<file path="src/rtl/traffic_pkg.sv">
// -----------------------------------------------------------------------------
// traffic_pkg
// Shared definitions for the traffic conflict monitor:
//   - aspect encodings on the signal-head buses ({red, yellow, green})
//   - fault code constants reported on fault_code
//   - approach index constants reported on fault_dir
//   - monitor FSM state enum
//   - small helpers for aspect classification and approach selection
// -----------------------------------------------------------------------------
package traffic_pkg;

  localparam logic [2:0] ASP_RED = 3'b100;
  localparam logic [2:0] ASP_YEL = 3'b010;
  localparam logic [2:0] ASP_GRN = 3'b001;

  localparam logic [2:0] FC_NONE     = 3'd0;
  localparam logic [2:0] FC_CONFLICT = 3'd1;
  localparam logic [2:0] FC_INVALID  = 3'd2;
  localparam logic [2:0] FC_PED      = 3'd3;
  localparam logic [2:0] FC_YELLOW   = 3'd4;
  localparam logic [2:0] FC_WDOG     = 3'd5;

  localparam logic [1:0] DIR_N = 2'd0;
  localparam logic [1:0] DIR_S = 2'd1;
  localparam logic [1:0] DIR_E = 2'd2;
  localparam logic [1:0] DIR_W = 2'd3;

  typedef enum logic [1:0] {
    ST_ARM   = 2'd0,
    ST_RUN   = 2'd1,
    ST_FAULT = 2'd2
  } mon_state_e;

  // Yellow or green lit counts as "non-red"; malformed codes with a yellow or
  // green bit set are treated as showing that colour for conflict purposes.
  function automatic logic is_non_red(input logic [2:0] asp);
    return asp[1] | asp[0];
  endfunction

  // Lowest-numbered approach with its flag set (N first, W last).
  function automatic logic [1:0] first_dir(input logic [3:0] flags);
    if (flags[0])      return DIR_N;
    else if (flags[1]) return DIR_S;
    else if (flags[2]) return DIR_E;
    else if (flags[3]) return DIR_W;
    else               return DIR_N;
  endfunction

endpackage

</file>
<file path="src/rtl/aspect_tracker.sv">
// -----------------------------------------------------------------------------
// aspect_tracker
// Per-approach history for one signal head. Remembers the aspect seen on the
// previous clk cycle and times the yellow phase in ticks.
//
// Ports:
//   clk, rst_n     clock, asynchronous active-low reset
//   clr            re-sync: load current aspect as history, drop yellow timing
//   run            monitor is in RUN; a green->yellow edge only yields a
//                  trusted yellow count when seen while running
//   tick           1 Hz enable
//   aspect[2:0]    current aspect {red, yellow, green}
//   changed        aspect differs from the previous cycle
//   invalid        aspect is not one-hot (includes 000)
//   short_yellow   pulse: yellow->red with too few ticks (trusted count only),
//                  or green->red with no yellow at all
// -----------------------------------------------------------------------------
module aspect_tracker
  import traffic_pkg::*;
#(
  parameter int MIN_YELLOW = 3
) (
  input  logic       clk,
  input  logic       rst_n,
  input  logic       clr,
  input  logic       run,
  input  logic       tick,
  input  logic [2:0] aspect,
  output logic       changed,
  output logic       invalid,
  output logic       short_yellow
);

  localparam int YW = $clog2(MIN_YELLOW + 1);
  localparam logic [YW-1:0] Y_MAX = YW'(MIN_YELLOW);

  logic [2:0]    prev_q, prev_d;
  logic [YW-1:0] ycnt_q, ycnt_d;
  logic          valid_q, valid_d;

  always_comb begin
    prev_d       = aspect;
    ycnt_d       = ycnt_q;
    valid_d      = valid_q;
    changed      = (aspect != prev_q);
    invalid      = !$onehot(aspect);
    short_yellow = 1'b0;

    if (clr) begin
      ycnt_d  = '0;
      valid_d = 1'b0;
    end else if (prev_q == ASP_GRN && aspect == ASP_YEL) begin
      ycnt_d  = '0;
      valid_d = run;
    end else if (aspect == ASP_YEL) begin
      if (tick && ycnt_q != Y_MAX) ycnt_d = ycnt_q + YW'(1);
    end else begin
      // Leaving yellow (or never in it): the count no longer describes a phase.
      valid_d = 1'b0;
    end

    if (prev_q == ASP_YEL && aspect == ASP_RED && valid_q && ycnt_q < Y_MAX)
      short_yellow = 1'b1;
    if (prev_q == ASP_GRN && aspect == ASP_RED)
      short_yellow = 1'b1;
  end

  always_ff @(posedge clk or negedge rst_n) begin
    if (!rst_n) begin
      prev_q  <= ASP_RED;
      ycnt_q  <= '0;
      valid_q <= 1'b0;
    end else begin
      prev_q  <= prev_d;
      ycnt_q  <= ycnt_d;
      valid_q <= valid_d;
    end
  end

endmodule

</file>
<file path="src/rtl/traffic_conflict_monitor.sv">
// -----------------------------------------------------------------------------
// traffic_conflict_monitor
// Independent safety monitor watching the four signal heads and the ped walk
// indication of a 4-way intersection. On an unsafe or illegal sequence it
// latches a coded fault and requests flash-red from the cabinet output stage.
//
// Optional feature: define TRAFFIC_MON_PED_EN to compile in the pedestrian
// check (code 3). Without it ped_walk is ignored.
//
// Ports:
//   clk, rst_n          clock, asynchronous active-low reset
//   tick                1 Hz enable shared with the controller
//   light_north/south/east/west[2:0]  aspects {red, yellow, green}
//   ped_walk            pedestrian walk indication
//   fault_clear         operator clear (level)
//   fault               fault latched (FSM in FAULT)
//   fault_code[2:0]     0 none, 1 conflict, 2 invalid, 3 ped, 4 yellow, 5 wdog
//   fault_dir[1:0]      approach for codes 2 and 4, else 0
//   flash_red           toggles on each tick while faulted
//   armed               FSM in RUN
// FSM state is fully visible as {fault, armed}: 00 ARM, 01 RUN, 10 FAULT.
// -----------------------------------------------------------------------------
module traffic_conflict_monitor
  import traffic_pkg::*;
#(
  parameter int MIN_YELLOW = 3,
  parameter int WDOG_TICKS = 30,
  parameter int FILTER_CYC = 2
) (
  input  logic       clk,
  input  logic       rst_n,
  input  logic       tick,
  input  logic [2:0] light_north,
  input  logic [2:0] light_south,
  input  logic [2:0] light_east,
  input  logic [2:0] light_west,
  input  logic       ped_walk,
  input  logic       fault_clear,
  output logic       fault,
  output logic [2:0] fault_code,
  output logic [1:0] fault_dir,
  output logic       flash_red,
  output logic       armed
);

  localparam int FW = $clog2(FILTER_CYC + 1);
  localparam int WW = $clog2(WDOG_TICKS + 1);
  localparam logic [FW-1:0] F_MAX  = FW'(FILTER_CYC);
  // A condition already held for FILTER_CYC-1 cycles qualifies on this edge.
  localparam logic [FW-1:0] F_QUAL = FW'(FILTER_CYC - 1);
  localparam logic [WW-1:0] W_MAX  = WW'(WDOG_TICKS);

  mon_state_e    state_q, state_d;
  logic [2:0]    code_q, code_d;
  logic [1:0]    dir_q, dir_d;
  logic          flash_q, flash_d;
  logic [FW-1:0] filt_q, filt_d;
  logic [FW-1:0] arm_q, arm_d;
  logic [WW-1:0] wdog_q, wdog_d;
  logic          seen_q, seen_d;

  logic [2:0] asp [4];
  logic [3:0] chg_v, inv_v, sy_v, nonred_v;
  logic       trk_clr, run_now;

  logic conflict, inv_any, ped_bad, static_bad, arm_bad, filt_ok, wdog_hit;

  assign asp[0]  = light_north;
  assign asp[1]  = light_south;
  assign asp[2]  = light_east;
  assign asp[3]  = light_west;
  assign run_now = (state_q == ST_RUN);

  for (genvar g = 0; g < 4; g++) begin : g_trk
    aspect_tracker #(
      .MIN_YELLOW (MIN_YELLOW)
    ) u_trk (
      .clk          (clk),
      .rst_n        (rst_n),
      .clr          (trk_clr),
      .run          (run_now),
      .tick         (tick),
      .aspect       (asp[g]),
      .changed      (chg_v[g]),
      .invalid      (inv_v[g]),
      .short_yellow (sy_v[g])
    );
    assign nonred_v[g] = is_non_red(asp[g]);
  end

`ifdef TRAFFIC_MON_PED_EN
  assign ped_bad = ped_walk & (|nonred_v);
`else
  logic unused_ped;
  assign unused_ped = ped_walk;
  assign ped_bad    = 1'b0;
`endif

  // Static checks and shared filter.
  always_comb begin
    conflict   = (nonred_v[0] | nonred_v[1]) & (nonred_v[2] | nonred_v[3]);
    inv_any    = |inv_v;
    static_bad = conflict | inv_any | ped_bad;
    arm_bad    = conflict | inv_any;
    filt_ok    = static_bad && (filt_q >= F_QUAL);
    if (!static_bad)        filt_d = '0;
    else if (filt_q != F_MAX) filt_d = filt_q + FW'(1);
    else                    filt_d = filt_q;
  end

  // Watchdog: a tick counts only if no aspect changed since the previous tick.
  // seen_q remembers a change that happened between ticks.
  always_comb begin
    wdog_d = wdog_q;
    seen_d = seen_q;
    if (!run_now) begin
      wdog_d = '0;
      seen_d = 1'b0;
    end else if (|chg_v) begin
      wdog_d = '0;
      seen_d = !tick;
    end else if (tick) begin
      if (!seen_q && wdog_q != W_MAX) wdog_d = wdog_q + WW'(1);
      seen_d = 1'b0;
    end
    wdog_hit = (wdog_d == W_MAX);
  end

  // FSM next state and latched outputs.
  always_comb begin
    state_d = state_q;
    code_d  = code_q;
    dir_d   = dir_q;
    flash_d = flash_q;
    arm_d   = '0;
    trk_clr = 1'b0;

    case (state_q)
      ST_ARM: begin
        if (!arm_bad) arm_d = (arm_q != F_MAX) ? arm_q + FW'(1) : arm_q;
        if (!arm_bad && arm_q >= F_QUAL) begin
          state_d = ST_RUN;
          trk_clr = 1'b1;
        end
      end
      ST_RUN: begin
        if (filt_ok) begin
          state_d = ST_FAULT;
          dir_d   = DIR_N;
          if (conflict) code_d = FC_CONFLICT;
          else if (inv_any) begin
            code_d = FC_INVALID;
            dir_d  = first_dir(inv_v);
          end else code_d = FC_PED;
        end else if (|sy_v) begin
          state_d = ST_FAULT;
          code_d  = FC_YELLOW;
          dir_d   = first_dir(sy_v);
        end else if (wdog_hit) begin
          state_d = ST_FAULT;
          code_d  = FC_WDOG;
          dir_d   = DIR_N;
        end
        flash_d = 1'b0;
      end
      ST_FAULT: begin
        if (tick) flash_d = !flash_q;
        if (fault_clear && !static_bad) begin
          state_d = ST_ARM;
          code_d  = FC_NONE;
          dir_d   = DIR_N;
          flash_d = 1'b0;
        end
      end
      default: begin
        state_d = ST_ARM;
        code_d  = FC_NONE;
        dir_d   = DIR_N;
        flash_d = 1'b0;
      end
    endcase
  end

  always_ff @(posedge clk or negedge rst_n) begin
    if (!rst_n) begin
      state_q <= ST_ARM;
      code_q  <= FC_NONE;
      dir_q   <= DIR_N;
      flash_q <= 1'b0;
      filt_q  <= '0;
      arm_q   <= '0;
      wdog_q  <= '0;
      seen_q  <= 1'b0;
    end else begin
      state_q <= state_d;
      code_q  <= code_d;
      dir_q   <= dir_d;
      flash_q <= flash_d;
      filt_q  <= filt_d;
      arm_q   <= arm_d;
      wdog_q  <= wdog_d;
      seen_q  <= seen_d;
    end
  end

  assign fault      = (state_q == ST_FAULT);
  assign armed      = run_now;
  assign fault_code = code_q;
  assign fault_dir  = dir_q;
  assign flash_red  = flash_q;

endmodule

</file>
<file path="config.mk">
export PLATFORM = ihp-sg13g2
export DESIGN_NAME = traffic_conflict_monitor
export DESIGN_NICKNAME = d
export VERILOG_FILES = /design/src/rtl/traffic_pkg.sv /design/src/rtl/aspect_tracker.sv /design/src/rtl/traffic_conflict_monitor.sv
export SDC_FILE = /design/constraint.sdc
export NUM_CORES = 1
export LEC_CHECK = 0
export BUFFER_PORTS_ARGS = -buffer_cell sg13g2_buf_2
export CORE_ASPECT_RATIO = 0.5
export CORE_MARGIN = 20
export CORE_UTILIZATION = 50
export CTS_CLUSTER_DIAMETER = 100
export DETAILED_ROUTE_END_ITERATION = 6
export PLACE_DENSITY = 0.7
export SLEW_MARGIN = 10
export SYNTH_ARGS = -nofsm -noshare
export SYNTH_HDL_FRONTEND = slang
export SYNTH_SLANG_ARGS = --single-unit
</file>
<file path="constraint.sdc">
create_clock -name clk -period 2 [get_ports clk]
set_input_delay 0.2 -clock clk [delete_from_list [all_inputs] [get_ports clk]]
set_output_delay 0.2 -clock clk [all_outputs]
set_load 0.01 [all_outputs]
</file>
==> impl_metrics.ini, run 1 <==
[outcome]
status = completed

[sta]
hold_viol = 0
setup_violations = 0
fmax_ghz = 0.6650
slew_headroom = 0.8117
fin_crit_sh = 0.7518
drv_slew = 0
rsz0062_at_grt = false
skew_ns = 0.007569
layout_min_cycle_time_ns = 1.504
tightest_slew_ns = 0.4720
drv_fanout = 0
timing.hold.ws_ns = 0.06971
finalSetupTns_ns = 0

[synthesis]
seq_area_frac_synth = 0.4602
ys_ff_latch = 42
synth_fp_nets = 295
ys_warn_count = 1
syn_inst = 278
postSynthAreaPerCell_um2 = 16.08
synth_area_um2 = 4471
synth_cell_type_count = 30

[worst_setup_path]
start_kind = primary input
path_class = primary input to flop
crit_path_max_fanout = 8
crit_arrival_ns = 1.60
endpoint_kind = flop
crit_required_ns = 2.09

[clock_tree]
cts_setup_buffers = 0
clockBufferDepth = 2
htree_levels = 3
cts_root_buf = buf_4
cts_resized = 0
tritoncts = built
clk_pin_slew_worst_paths_ns = 0.05
numCtsBuffers = 9
hold_buffers = 0
insertion_delay_ns = 0.24
cts.sinks = 42

[place]
dpl.hpwl_um = 6394
port-buffer-count = 23
gp_congestion = 0.4897

[route]
drtAntennaViolNets = 0
dr.first_iter.drc_count = 73
dr.pass1.iters = 4
vias = 2066
wire_per_inst_um = 25.40
via_per_inst = 6.396
totalWireLength_um = 8204
drc = 0

[power]
clock_power_share = 0.207
p_leak_nw = 229.2
internal_power_mw = 1.479
irDropWorstVdd_v = 0.005912
power.switching_uw = 367.4
pwr_density_cell_nw_per_um2 = 386.1
p_comb_frac = 0.116
seq_power_share = 0.677
switching_share = 0.1989

[layout]
seq_area_um2 = 2058
layout_common_cells = 42 x dfrbpq_1, 26 x inv_1, 24 x buf_2
drive_gt1_frac = 0.1115
nets = 336
area_growth_pct = 6.981
n_antenna_cell = 0
fillers = 435
multi_input_area_um2 = 2119
layout_commonest_cell = dfrbpq_1

[global_routing]
use_metal3 = 0.1096
use_metal4 = 0
top_usage_layer = Metal2
grt_util_metal2 = 0.1550
grt_max_degree = 9
grt_usage = 0.06453
grt_pass1_wl_um = 13400
first_global_vias = 2197
antenna_found_initial = 0
overflow = 0

[run]
drv_cap = 0

[floorplanning]
taps = 0
die_x_um = 173.7
rows = 16
die_y_um = 106.9
core_region_area_um2 = 8070
ios = 25
dieArea_um2 = 18570
initial_core_util = 0.5540

[min_path]
hp-class = primary input to flop
worst max-delay path, cell delays in order:
cell and delay [ns]:
buf_2 0.07, buf_1 0.14, or3_1 0.12, nand4_1 0.18, nor4_2 0.27, and4_1 0.39
buf_1 0.17, a221oi_1 0.05
final cells by class:
class	count	area share
Clock inverter	6	0.006829
Clock buffer	9	0.02731
Timing Repair Buffer	39	0.06980
Multi-Input combinational cell	207	0.4431
Sequential cell	42	0.4302
Inverter	20	0.02276
sequential cells by signal (all words and copies together), names as in the netlist:
signal               count
arm_q                    2
fault_code               3
fault_dir                2
filt_q                   2
flash_red                1
g_trk.u_trk.prev_q      12
g_trk.u_trk.valid_q      4
g_trk.u_trk.ycnt_q       8
seen_q                   1
state_q                  2
wdog_q                   5
cell usage after synthesis:
cell / n / area, um2
nor3_1: 11 / 99.79
buf_8: 5 / 117.9
o21ai_1: 23 / 208.7
buf_1: 3 / 21.77
a21o_1: 3 / 38.10
xor2_1: 12 / 174.2
a21oi_1: 14 / 127.0
a21o_2: 1 / 14.52
nand2b_1: 7 / 63.50
or4_1: 1 / 14.52
nand2_1: 22 / 159.7
inv_1: 20 / 108.9
nor2b_1: 10 / 90.72
dfrbpq_1: 42 / 2058
buf_16: 1 / 45.36
nand4_1: 12 / 130.6
or2_1: 3 / 27.22
a221oi_1: 8 / 116.1
a22oi_1: 5 / 54.24
and3_1: 2 / 25.40
nand3_1: 12 / 108.9
and2_1: 13 / 117.9
nor2_1: 16 / 116.1
or3_1: 3 / 38.10
and4_1: 3 / 43.55
nor4_1: 6 / 65.32
nor4_2: 1 / 21.77
nand3b_1: 9 / 114.3
xnor2_1: 9 / 130.6
mux2_1: 1 / 18.14
power groups by stage:
stage / registers [mW] / clock network [mW] / logic (mW)
2_1_floorplan: 1.26 / 0 / 0.173
3_3_place_gp: 1.26 / 0 / 0.205
3_5_place_dp: 1.26 / 0 / 0.213
4_1_cts: 1.25 / 0.389 / 0.214
5_1_grt: 1.26 / 0.422 / 0.240
6_report: 1.25 / 0.382 / 0.215
metal layers:
| metal | vias up | part of all wire | wire length [um] |
|---|---|---|---|
| Metal5 | - | 0 | 0 |
| Metal4 | 0 | 0.019 | 157 |
| Metal3 | 34 | 0.48 | 3922 |
| Metal2 | 937 | 0.50 | 4123 |
| Metal1 | 1095 | - | - |
kinds of logic after synthesis:
family,synth area share
and+or+nand+nor,0.2768
DFF,0.4602
buffers and inverters,0.06575
xor gates and xnor gates,0.06818
muxes,0.004059
AOI/OAI and AO/OA,0.1250
path summary, 6_finish.rpt:
check	slack (ns)	depth (start not counted)	start	to
hold / removal	0.07	1	light_north[1]	g_trk[0].u_trk.prev_q[1]
setup reg to reg	0.56	4	state_q[0]	state_q[1]
max in group asynchronous	1.23	4	rst_n	arm_q[1]
hold reg to reg	0.29	1	arm_q[0]	arm_q[1]
setup / recovery	0.50	8	light_north[1]	g_trk[3].u_trk.ycnt_q[1]
min in group asynchronous	0.21	1	rst_n	g_trk[0].u_trk.valid_q
metrics by stage:
stage	instance area (um2)	util	setup slack (ns)	cells	power, mW
after floorplan	4471	-	0.5810	278	1.429
after global placement	4619	0.5724	0.3020	308	1.465
after detailed placement	4619	0.5724	0.2708	308	1.476
after CTS	4783	0.5926	0.5345	323	1.852
after global routing	4783	0.5926	0.4040	323	1.919
final	4783	0.5926	0.4963	323	1.847
Note: power is estimated with default switching activity, not from simulation.
==> run 2, diff against run 1 <==
- PLACE_DENSITY: 0.7 -> 0.73
- clock period: 2 -> 1.25 ns (I/O delays scaled with it)
==> run 2 against run 1 <==
The run now ends with negative setup slack unresolved. Sequential cell count unchanged. Wire length up 8.7%. Cell count up 24%. Die area unchanged. Cell area up 14%. Sequential share of layout area down 5.1 points. Global-route usage up 0.27 points. Hold slack better by 0.019 ns. Total power up 63%. Setup slack worse by 0.56 ns. Critical path depth unchanged. Non-clock buffer count up 76. Critical endpoint is now fault_code[2]. Largest power group unchanged.
==> impl_metrics.ini, run 2 (same netlist as run 1, synthesis figures left out) <==
[worst_setup_path]
cp-startpoint = g_trk[1].u_trk.prev_q[2]
path_class = flop to flop
start_kind = flop
crit_path_max_fanout = 4
crit_chain = xor2_1, nand4_1, nor4_1, a221oi_1, buf_1, buf_1, nand4_1, nand3b_1
endpoint_kind = flop
r2r_cells = 8
r2r_end = fault_code[2]
crit_family = simple AND/OR/NAND/NOR gates
crit_arrival_ns = 1.43
cp_num_buf_inv = 2
path_depth = 8
rr_startpoint = g_trk[1].u_trk.prev_q[2]
slowest_stage = nand4_1
crit_required_ns = 1.36
rrSetupSlack_ns = -0.07
endpoint = fault_code[2]
max_stage_delay_ns = 0.20

[outcome]
violations = negative setup slack
status = finished with violations

[clock_tree]
cts.sinks = 42
cts_root_buf = buf_4
htree_levels = 3
insertion_delay_ns = 0.23
tritoncts = built
numCtsBuffers = 9
clk_pin_slew_worst_paths_ns = 0.05
clockBufferDepth = 2

[sta]
tightest_slew_ns = 0.3085
finalSetupTns_ns = -0.1142
drv_slew = 0
layout_min_cycle_time_ns = 1.315
setup_violations = 4
fin_crit_sh = 1.052
fin_ws_ns = -0.06548
skew_ns = 0.005160
fmax_ghz = 0.7602
drv_fanout = 0
slew_headroom = 0.8770
hold_viol = 0
rsz0062_at_grt = true

[floorplanning]
rows = 16
ios = 25
die_y_um = 106.9
taps = 0
core_region_area_um2 = 8070
initial_core_util = 0.5540
die_x_um = 173.7
dieArea_um2 = 18570

[layout]
nets = 412
n_antenna_cell = 0
layout_commonest_cell = buf_1
reg.largest.list = g_trk.u_trk.prev_q (12), g_trk.u_trk.ycnt_q (8), wdog_q (5)
area_growth_pct = 22.00
fillers = 397
layout_common_cells = 76 x buf_1, 37 x dfrbpq_1, 31 x buf_2
regMostFlops = g_trk.u_trk.prev_q
drive_gt1_frac = 0.1378
multi_input_area_um2 = 2136
seq_area_um2 = 2067
largest_reg_flops = 12
design_area_um2 = 5454

[global_routing]
grt_max_degree = 9
grt_pass1_wl_um = 14360
first_global_vias = 2420
overflow = 0
grt_usage = 0.06723
antenna_found_initial = 0

[route]
wl_metal4_um = 359
wl_metal2_um = 4548
wire_per_inst_um = 22.35
drtAntennaViolNets = 0
via_per_inst = 6.040
totalWireLength_um = 8917
dr.pass1.iters = 4
dr.first_iter.drc_count = 128
wl_metal3_um = 4009
drc = 0
vias = 2410

[place]
port-buffer-count = 23
dpl.hpwl_um = 6915
dpl_cell_area_um2 = 5142
gp_congestion = 0.4912
place_ws_ns = -0.1204

[power]
irDropWorstVdd_v = 0.006636
p_total_mw = 3.010
p_leak_nw = 194.0
pwr_density_cell_nw_per_um2 = 551.8

[run]
drv_cap = 0

[min_path]
hp-class = primary input to flop
## run 2: cell count changes in the layout (fill, tap and decap cells not counted), sizes merged
| cell | change |
|---|---|
| buf | +74 |
| dlygate4sd3 | +2 |
## run 2: what timing repair did
action / 4_1_cts / 5_1_grt
gates resized for setup: 3 / 6
hold endpoints to repair: 0 / 2
setup buffers: 7 / 7
hold buffers: 0 / 2
pin swaps: 7 / 12
setup endpoints to repair: 6 / 14
## run 2: layer usage
metal,vias up,share of wire,GRT usage
Metal3,76,0.45,0.1085
Metal1,1252,-,-
Metal4,0,0.040,0.002067
Metal2,1082,0.51,0.1674
Metal5,-,0,0
## run 2: power breakdown
| group | total [mW] | internal (mW) | switching (mW) |
|---|---|---|---|
| sequential | 2.00 | 1.94 | 0.0547 |
| clock | 0.588 | 0.279 | 0.309 |
| combinational | 0.424 | 0.203 | 0.221 |
## run 2: area by class of cell
type | instances | share of cell area
flip-flops and latches | 42 | 0.3789
repair buffers | 115 | 0.1796
multi-input cells | 207 | 0.3916
clock buffers | 9 | 0.02395
inverters | 20 | 0.01996
clock inverters | 6 | 0.005988
## run 2: worst min-delay path by stage
| stage | endpoint | from | cells after the start |
|---|---|---|---|
| final | g_trk[3].u_trk.prev_q[1] | light_west[1] | 2 |
| after global routing | g_trk[0].u_trk.prev_q[0] | light_north[0] | 2 |
| after CTS | g_trk[1].u_trk.prev_q[0] | light_south[0] | 1 |
| after detailed placement | g_trk[1].u_trk.prev_q[0] | light_south[0] | 1 |
| after global placement | g_trk[2].u_trk.prev_q[1] | light_east[1] | 1 |
| after floorplan | g_trk[0].u_trk.prev_q[0] | light_north[0] | 0 |
## run 2: metrics by stage
step / util / hold slack [ns] / instances
after floorplan: - / 0.1572 / 278
after global routing: 0.6758 / 0.07668 / 399
after detailed placement: 0.6371 / 0.2554 / 370
after global placement: 0.6371 / 0.2509 / 370
final: 0.6758 / 0.08877 / 399
after CTS: 0.6643 / 0.007440 / 392
